[config.mk]
export PLATFORM = asap7
export DESIGN_NAME = hazard_unit
export DESIGN_NICKNAME = d
export VERILOG_FILES = /design/src/rtl/hazard_unit_pkg.sv /design/src/rtl/hazard_unit.sv
export SDC_FILE = /design/constraint.sdc
export NUM_CORES = 1
export LEC_CHECK = 0
export ABC_AREA = 0
export CAP_MARGIN = 20
export CORE_MARGIN = 2
export CORE_UTILIZATION = 45
export CORNER = TC
export CTS_BUF_LIST = BUFx16f_ASAP7_75t_R
export DETAILED_ROUTE_END_ITERATION = 10
export DONT_BUFFER_PORTS = 1
export MAX_ROUTING_LAYER = M5
export PLACE_DENSITY = 0.6
export SYNTH_ARGS = -nofsm -noshare
export SYNTH_HDL_FRONTEND = slang
export SYNTH_SLANG_ARGS = --single-unit
[constraint.sdc]
# times in ps, capacitances in fF
create_clock -name clk -period 780 [get_ports clk]
set_clock_uncertainty 15 [all_clocks]
set_input_delay 195 -clock clk [delete_from_list [all_inputs] [get_ports clk]]
set_output_delay 195 -clock clk [all_outputs]
set_load 2 [all_outputs]
[src/rtl/hazard_unit_pkg.sv]
// Shared pipeline definitions for the hazard controller and mult/div unit.
// Latency: n/a (types and constants only).
// Backpressure: n/a.
//
// Contents: mult/div FSM state encoding, the hardwired zero register index,
// and the default mult/div latency shared with the mult/div datapath.
package hazard_unit_pkg;

  // Mult/div occupancy FSM encoding
  typedef enum logic [0:0] {
    ST_IDLE    = 1'b0,
    ST_MD_BUSY = 1'b1
  } md_state_t;

  // $zero is hardwired and can never carry a dependency
  localparam logic [4:0] REG_ZERO = 5'd0;

  // Default mult/div latency in cycles; the mult/div unit uses the same value
  localparam int MD_LAT_DEFAULT = 32;

endpackage

[src/rtl/hazard_unit.sv]
// Stall/flush controller for the 5-stage pipeline: load-use, taken branch, mult/div busy.
// Latency: decisions are combinational from ID/EX inputs plus FSM state (0 cycles).
// Backpressure: stall drops pc_write/ifid_write and bubbles ID/EX; a taken branch overrides any stall.
//
// Ports:
//   clk, rst           pipeline clock, async active-high reset
//   id_rs, id_rt       source register fields of the ID instruction
//   id_useRt           ID instruction reads rt
//   id_mdStart         ID instruction is mult/multu/div/divu
//   id_mdRead          ID instruction is mfhi/mflo/mthi/mtlo
//   ex_rw              destination register of the EX instruction
//   ex_memRd           EX instruction is a load
//   ex_regWr           EX instruction writes the register file
//   ex_branchTaken     branch/jump in EX is taken this cycle
//   pc_write           PC load enable
//   ifid_write         IF/ID load enable
//   ifid_flush         clear IF/ID to a nop at the next edge
//   idex_flush         load a bubble into ID/EX at the next edge
//   md_busy            mult/div unit occupied
//   md_done            pulse in the final busy cycle
module hazard_unit
  import hazard_unit_pkg::*;
#(
  parameter int MD_LAT = MD_LAT_DEFAULT,
  parameter int CNT_W  = 6
) (
  input  logic       clk,
  input  logic       rst,
  input  logic [4:0] id_rs,
  input  logic [4:0] id_rt,
  input  logic       id_useRt,
  input  logic       id_mdStart,
  input  logic       id_mdRead,
  input  logic [4:0] ex_rw,
  input  logic       ex_memRd,
  input  logic       ex_regWr,
  input  logic       ex_branchTaken,
  output logic       pc_write,
  output logic       ifid_write,
  output logic       ifid_flush,
  output logic       idex_flush,
  output logic       md_busy,
  output logic       md_done
);

  localparam logic [CNT_W-1:0] CNT_LOAD = CNT_W'(MD_LAT - 1);
  localparam logic [CNT_W-1:0] CNT_ONE  = CNT_W'(1);

  md_state_t        state;
  logic [CNT_W-1:0] cnt;

  logic load_use;
  logic md_hazard;
  logic stall;
  logic stall_eff;
  logic flush_eff;
  logic md_accept;

  // Hazard detection. A load-use stall needs no state: one cycle later the
  // load sits in MEM and the forwarding unit covers the dependency.
  assign load_use = ex_memRd & ex_regWr & (ex_rw != REG_ZERO) &
                    ((ex_rw == id_rs) | (id_useRt & (ex_rw == id_rt)));

  assign md_hazard = (state == ST_MD_BUSY) & (id_mdStart | id_mdRead);
  assign stall     = load_use | md_hazard;

  // Reset is folded in here so every output is at its reset value
  // immediately on assertion, regardless of what ID/EX present.
  assign flush_eff = ex_branchTaken & ~rst;
  assign stall_eff = stall & ~ex_branchTaken & ~rst;

  assign pc_write   = ~stall_eff;
  assign ifid_write = ~stall_eff;
  assign ifid_flush = flush_eff;
  assign idex_flush = flush_eff | stall_eff;

  // A start is only accepted when the instruction actually leaves ID this cycle
  assign md_accept = id_mdStart & ~stall & ~ex_branchTaken;

  // Mult/div occupancy. The counter is loaded on the issue edge, so md_busy
  // covers MD_LAT-1 cycles and the stall releases in the first IDLE cycle.
  // A taken branch does not abort: the issuing instruction has already left ID.
  always_ff @(posedge clk or posedge rst) begin
    if (rst) begin
      state <= ST_IDLE;
      cnt   <= '0;
    end else begin
      case (state)
        ST_IDLE: begin
          if (md_accept) begin
            state <= ST_MD_BUSY;
            cnt   <= CNT_LOAD;
          end
        end
        ST_MD_BUSY: begin
          cnt <= cnt - CNT_ONE;
          if (cnt == CNT_ONE) begin
            state <= ST_IDLE;
          end
        end
        default: begin
          state <= ST_IDLE;
          cnt   <= '0;
        end
      endcase
    end
  end

  assign md_busy = (state == ST_MD_BUSY);
  assign md_done = (state == ST_MD_BUSY) & (cnt == CNT_ONE);

endmodule

# Yosys cells after proc, flatten, opt, wreduce, memory -nomap -nowiden
# Cells that the tools add are included.
# op_classes
bitwise_logic	20
shift	0
mux	5
div_mod_pow	0
add_sub_neg	1
n_reduce_logical	1
magnitude_cmp	0
eq_ne	4
mul	0
# op_table
cell	n
case mux 6 bit (2 select lines)	1
bitwise AND 1 bit	11
equality test 5 bit	2
equality test 6 x 1 -> 1 bit, second input constant	1
two-way mux 6 bit	1
subtractor 6 x 1 -> 6 bit, second input constant	1
NOT 1 bit	5
nonzero test 5 bit	1
OR 1 bit	4
two-way mux 1 bit	2
!= test 2 bit, second input constant	1
case mux 1 bit (2 select lines)	1
# totals
out_inout_bits	6
mem_count	0
ram_bits	0
ff_bits	7
mem_bits_ro	0
latchBits	0

# Longest topological paths before layout
# Gate-level depths: netlist of the first run.
# depth
depth_word	10
depth_mapped	6

# Worst setup path after synthesis of the first run
# No wires, ideal clock.
# synth_path
path_type	in2out
from	input ex_rw[4]
to	output pc_write
cell_stages	6
n_path_buf	1
arrival_ps	356.2
slack_ps	213.8
path_cell_list	XNOR2x2 AND4x1 AO21x2 AOI21x1 OR3x1 BUFx2
# synth_via
elab_chain_cells	8
elab_cells_between_ends	11
cone_classes	eq/ne (2); bitwise (8); reduce/logical (1)
# synth_rtl
item	line_no	source
start: declaration	hazard_unit.sv:34	input logic [4:0] ex_rw,
equality test 5 bit	hazard_unit.sv:62	((ex_rw == id_rs) | (id_useRt & (ex_rw == id_rt)));
bitwise AND 1 bit	hazard_unit.sv:62	
OR 1 bit	hazard_unit.sv:62	
bitwise AND 1 bit *	hazard_unit.sv:61	assign load_use = ex_memRd & ex_regWr & (ex_rw != REG_ZERO) &
OR 1 bit *	hazard_unit.sv:65	assign stall = load_use | md_hazard;
bitwise AND 1 bit * (2 in a row)	hazard_unit.sv:70	assign stall_eff = stall & ~ex_branchTaken & ~rst;
NOT 1 bit *	n/a	
end: declaration	hazard_unit.sv:38	output logic pc_write,
# Mark *: on every way between the ends. The rest lies on a longest branch, timed or not.

# Final worst setup path of the first run
# layout_path
from	input ex_rw[4]
to	output ifid_write
# layout_via
elab_chain_cells	8
elab_cells_between_ends	11
cone_classes	eq/ne (2); bitwise (8); reduce/logical (1)
# layout_rtl
item	line_no	source
equality test 5 bit	hazard_unit.sv:62	
bitwise AND 1 bit	hazard_unit.sv:62	
OR 1 bit	hazard_unit.sv:62	
bitwise AND 1 bit *	hazard_unit.sv:61	
OR 1 bit *	hazard_unit.sv:65	
bitwise AND 1 bit * (2 in a row)	hazard_unit.sv:70	
NOT 1 bit *	hazard_unit.sv:73	assign ifid_write = ~stall_eff;
end: declaration	hazard_unit.sv:39	output logic ifid_write,
# Marked as above.

==> results of run 1 <==
## flip-flops by register name, summed over array words and instances, names as in the netlist
name / flops
cnt: 6
md_busy: 1
## kinds of logic after synthesis
family / Yosys count / share of synthesized area [%]
simple gates: 25 / 30.6
compound gates: 11 / 14.5
xor+xnor: 11 / 20.8
flops: 7 / 30.2
buf+inv: 6 / 3.49
other cells: 1 / 0.498
## metal layers
layer | global-route usage [%] | share of wire (%)
M6 | - | 0
M7 | - | 0
M5 | 2.45 | 12
M4 | 4.78 | 25
M3 | 4.54 | 35
M2 | 5.12 | 28
## worst reg2reg max path: stages, from the launching register on
cell,delay [ps]
DFFASRHQNx1,73
INVx2,35
AND4x1,36
AND4x1,43
INVx1,12
AND3x1,18
## worst max path at each step
stage	endpoint	slack [ps]	cells after the start
2_1_floorplan	pc_write	214	6
3_3_place_gp	ifid_write	230	5
3_5_place_dp	ifid_write	228	5
4_1_cts	ifid_write	228	5
5_1_grt	pc_write	224	5
6_report	ifid_write	230	5
## cell type report
type                       instances  area, sq um
clock inverter                     1       0.0437
fill                             103         6.65
multi-input combinational         47         5.77
sequential                         7         2.65
inverter                           5        0.233
tap                               30        0.875
tie                                7        0.306
clock buffer                       3        0.962
## stage by stage
step	cells	total power [mW]	area [sq um]	setup WS [ps]
after floorplan	67	0.0577	9.04	214
after global placement	96	0.0604	9.84	230
after detailed placement	96	0.0604	9.84	228
after CTS	100	0.0937	10.8	228
after global routing	100	0.0966	10.8	224
final	100	0.0934	10.8	230
## Yosys cell counts, types with 2 or more instances
master / count
AND3x1: 5
AND2x2: 4
XNOR2x1: 4
AOI21x1: 3
XNOR2x2: 7
AND4x1: 3
OR3x2: 3
DFFASRHQNx1: 7
NOR2x1: 2
INVx1: 4
OA21x2: 3
NAND3x1: 2
## report_power, final
part           internal (mW)  total, mW  leakage (nW)  switching, mW
combinational         0.0191     0.0333          4.78         0.0141
clock                 0.0267     0.0330          1.56        0.00630
sequential            0.0196     0.0271          1.26        0.00749
total                 0.0654     0.0934          7.60         0.0279
==> results.md, run 1 <==
- Worst path buffer plus inverter count: 0
- Final period demand of the worst path: 550 ps
- Post-synth top area cell: DFFASRHQNx1
- Nets: 94
- Routed wl M4: 44 um
- Initial Utilization: 50.2%
- R2R Path End: md_busy$_DFF_PP0_
- CP delay by family, top: simple AND/OR/NAND/NOR gates
- First-pass GRT wire length: 272 um
- Post-synthesis sequential area ratio: 30.2%
- Worst VDD drop: 0.00239 V
- Synth warn: 1
- Post-Syn Area: 8.78 sq um
- Final period util: 70.5%
- RSZ-0062 raised after global routing: no
- Port bufs: 0
- Via-to-Cell Ratio: 5.74
- # diodes: 0
- Die Ht: 8.42 um
- CTS tree: built
- Fin util: 62.0%
- GRT overflow: 0
- Final wirelength: 179 um
- Num ports: 29
- Yosys reg bits: 7
- GRT Total Usage: 4.28%
- Avg WL per Cell: 1.79 um
- CP max stage delay: 45 ps
- CTS buffer count: 3
- Cell breakdown of the critical path: XNOR2x2 -> AND4x1 -> AO21x2 -> AOI21x1 -> OR3x1
- # rows: 15
- Worst Tran Pin Value: 65.9 ps
- Worst min path class: reg -> reg
- Worst EP arrival: 340 ps
- Post-Syn Instances: 61
- Clock buffer depth: 2
- Max cap viols: 0
- Share of layout cells above drive strength 1: 37.1%
- Area grow syn2layout: 23.6%
- Mean Syn Cell Area: 0.144 sq um
- H-tree Lvls: 1
- Slew margin rel.: 79.4%
- Post-synth top area share: 30.2%
- Core area: 17.5 sq um
- Setup violations, final: 0
- Initial detailed-routing violation count: 14
- Detailed-placement wirelength estimate: 160 um
- HP Start: cnt[5]$_DFFE_PP0P_
- Clock Tree Root: BUFx16f
- PwrDens: 8610 mW/mm^2
- Worst-skew pair later-pin latency: 34 ps
- Post-synthesis cell type count: 26
- Asr flop ratio synth: 100%
- Die Area: 70.8 sq um
- Slowest stage cell, crit path: OR3x1
- CTS Hold Buffers Added: 0
- Vias in the first global route: 594
- Die Width: 8.42 um
- Router iterations before antenna repair: 2
- Startpoint types: input port
- CTS clock-pin slew for the worst setup and hold paths: 7 ps
- Worst hold margin: 49.9 ps
- Final Hold Vio Count: 0
- Hold path depth: 1
- Worst Hold Path EP: cnt[5]$_DFFE_PP0P_
- R2R Path Start: md_busy$_DFF_PP0_
- Critical Path Fanout Max: 3
- R2r worst-path depth: 5
- Final Wtd Congestion: 0.592
- Fmax: 1820 MHz
- Wl on M2: 50 um
- CP Class: in -> out
- Routed vias: 574
- M3 WL post-DR: 62 um
- Worst R2R Setup Slack: 541 ps
- Dominant cells by area after synthesis: DFFASRHQNx1 (30%), XNOR2x2 (13%), XNOR2x1 (8.0%), AND3x1 (5.0%), AND2x2 (4.0%)
- # Post-CTS Setup Buffers: 0
- Largest net degree at the start of global routing: 10
- Final ANT Viol Nets: 0
- Static Leak: 7.60 nW
- Status: completed
- Commonest non-fill, non-tap cells in the layout: XNOR2x2 (7), DFFASRHQNx1 (7), TIEHIx1 (7)
- Critical path startpoint: ex_rw[4]
- Post-route DRC: 0
- Slew Viols, Final: 0
- CTS resizes: 0
- Setup TNS: 0 ps
- Endpoint class of the critical path: output pin
- Critical Path RT: 570 ps
- Clock Sink Count: 7
- Main synth FF type: DFFASRHQNx1
No activity file was read; power rests on OpenSTA's default activity.
==> inputs of run 2 (changes only) <==
Settings changed: PLACE_DENSITY 0.6 to 0.62.
Clock period 780 ps to 480 ps, I/O delays scaled along.
==> run 2 against run 1 <==
Setup slack worse by 150 ps; largest power group unchanged; clock power grew 62%; die area is the same; critical endpoint unchanged; cell count did not move; routed wire length grew 1.1%; highest routed layer unchanged; total power rose by 62%; clock-buffer cell count is the same; critical path depth did not move; register-to-register slack worse by 300 ps; global-route usage rose by 0.18 points.
==> results.md, run 2 (synthesis results as in run 1) <==
- Status: completed (unchanged)
- Final ANT Viol Nets: 0 (unchanged)
- H-tree Lvls: 1 (unchanged)
- CTS buffer count: 3 (unchanged)
- Router iterations before antenna repair: 2 (unchanged)
- Final period util: 83.3%
- Final wirelength: 181 um (was 179 um)
- Commonest non-fill, non-tap cells in the layout: XNOR2x2 (7), DFFASRHQNx1 (7), TIEHIx1 (7) (unchanged)
- Slew margin rel.: 79.6% (was 79.4%)
- Worst EP arrival: 265 ps (was 340 ps)
- Final Hold Vio Count: 0 (unchanged)
- Via-to-Cell Ratio: 5.76 (was 5.74)
- Reg with most FFs: cnt (unchanged)
- Vias in the first global route: 620 (was 594)
- Routed vias: 576 (was 574)
- Post-route cell area: 10.8 sq um (unchanged)
- Final non-filler cell total: 100 (unchanged)
- Setup violations, final: 0 (unchanged)
- CP Class: in -> out (unchanged)
- # rows: 15 (unchanged)
- Die Width: 8.42 um (unchanged)
- M3 Use GR: 5.52% (was 4.54%)
- GR Util M2: 5.27% (was 5.12%)
- PwrDens: 13900 mW/mm^2 (was 8610 mW/mm^2)
- Initial Utilization: 50.2% (unchanged)
- Fmax: 2500 MHz
- Worst hold margin: 49.8 ps (was 49.9 ps)
- Clock buffer depth: 2 (unchanged)
- Placed cell area: 9.84 sq um (unchanged)
- Slew Viols, Final: 0 (unchanged)
- Critical Path Fanout Max: 3 (unchanged)
- M4 GRT Util: 3.72% (was 4.78%)
- Nets: 94 (unchanged)
- FILL cells: 104 (was 103)
- Port bufs: 0 (unchanged)
- Die Ht: 8.42 um (unchanged)
- Clock Sink Count: 7 (unchanged)
- CTS clock-pin slew for the worst setup and hold paths: 7 ps (about the same)
- RSZ-0062 raised after global routing: no (unchanged)
- Avg WL per Cell: 1.81 um (was 1.79 um)
- Initial detailed-routing violation count: 9 (was 14)
- Detailed-placement wirelength estimate: 161 um (was 160 um)
- Startpoint types: input port (unchanged)
- Setup TNS: 0 ps (unchanged)
- # Post-CTS Setup Buffers: 0 (unchanged)
- Worst-skew pair later-pin latency: 34 ps (about the same)
- Num ports: 29 (unchanged)
- Endpoint class of the critical path: output pin (unchanged)
- Static Leak: 7.60 nW (unchanged)
- Final period demand of the worst path: 400 ps
- Post-route DRC: 0 (unchanged)
- Share of layout cells above drive strength 1: 37.1% (unchanged)
- Largest register FFs: 6 (unchanged)
- CTS Hold Buffers Added: 0 (unchanged)
- Largest net degree at the start of global routing: 10 (unchanged)
- Worst min path class: reg -> reg (unchanged)
- Overall Power: 0.151 mW (was 0.0934 mW)
- First-pass GRT wire length: 293 um (was 272 um)
- Busiest grt layer: M3 (was M2)
- Critical Path RT: 345 ps (was 570 ps)
- Die Area: 70.8 sq um (unchanged)
- Placed Cells: 96 (unchanged)
- Final Wtd Congestion: 0.543 (was 0.592)
- CTS resizes: 0 (unchanged)
- # diodes: 0 (unchanged)
- Core area: 17.5 sq um (unchanged)
- Worst Tran Pin Value: 65.2 ps (was 65.9 ps)
- GRT overflow: 0 (unchanged)
- Area grow syn2layout: 23.6% (unchanged)
- Max cap viols: 0 (unchanged)
- Worst VDD drop: 0.00579 V (was 0.00239 V)
- Clock Tree Root: BUFx16f (unchanged)
- GRT Total Usage: 4.47% (was 4.28%)
- CTS tree: built (unchanged)
## run 2: area by class of cell
| class | instances | area (sq um) | area share (%) |
|---|---|---|---|
| inverters | 5 | 0.233 | 2.15 |
| clock inverters | 1 | 0.0437 | 0.403 |
| multi-input cells | 47 | 5.77 | 53.2 |
| tie cells | 7 | 0.306 | 2.82 |
| flip-flops and latches | 7 | 2.65 | 24.5 |
| well taps | 30 | 0.875 | 8.06 |
| clock buffers | 3 | 0.962 | 8.87 |
## run 2: worst paths after layout
| kind | from | endpoint | slack, ps | cells after the start |
|---|---|---|---|---|
| max in group asynchronous | rst | cnt[4]$_DFFE_PP0P_ | 368 | 1 |
| hold reg to reg | cnt[5]$_DFFE_PP0P_ | cnt[5]$_DFFE_PP0P_ | 50 | 1 |
| setup reg to reg | md_busy$_DFF_PP0_ | md_busy$_DFF_PP0_ | 241 | 5 |
| setup / recovery | ex_rw[4] | ifid_write | 80 | 5 |
| hold / removal | cnt[5]$_DFFE_PP0P_ | cnt[5]$_DFFE_PP0P_ | 50 | 1 |
| min in group asynchronous | rst | cnt[0]$_DFFE_PP0P_ | 68 | 1 |
## run 2: stage by stage
step | utilization [%] | worst slack (ps)
6_report | 62.0 | 80.1
5_1_grt | 62.0 | 76.7
4_1_cts | 62.0 | 79.5
3_5_place_dp | 56.3 | 79.5
3_3_place_gp | 56.3 | 79.9
2_1_floorplan | - | 63.8
## run 2: worst max-delay path: stages
cell	delay (ps)
XNOR2x2	26
AND4x1	30
AO21x2	27
AOI21x1	16
OR3x1	45
## run 2: power by group
group | internal [mW] | leakage (nW) | switching (mW) | total, mW
Combinational | 0.0311 | 4.78 | 0.0227 | 0.0537
Sequential | 0.0318 | 1.26 | 0.0121 | 0.0440
Clock | 0.0434 | 1.56 | 0.0101 | 0.0535
Total | 0.106 | 7.60 | 0.0449 | 0.151
## run 2: routing by layer
layer  wire (um)  vias up  share of wire [%]
M4            27       21                 15
M6             0        0                  0
M3            74       43                 41
M7             0        -                  0
M2            52      297                 29
M1             -      215                  -
M5            27        0                 15
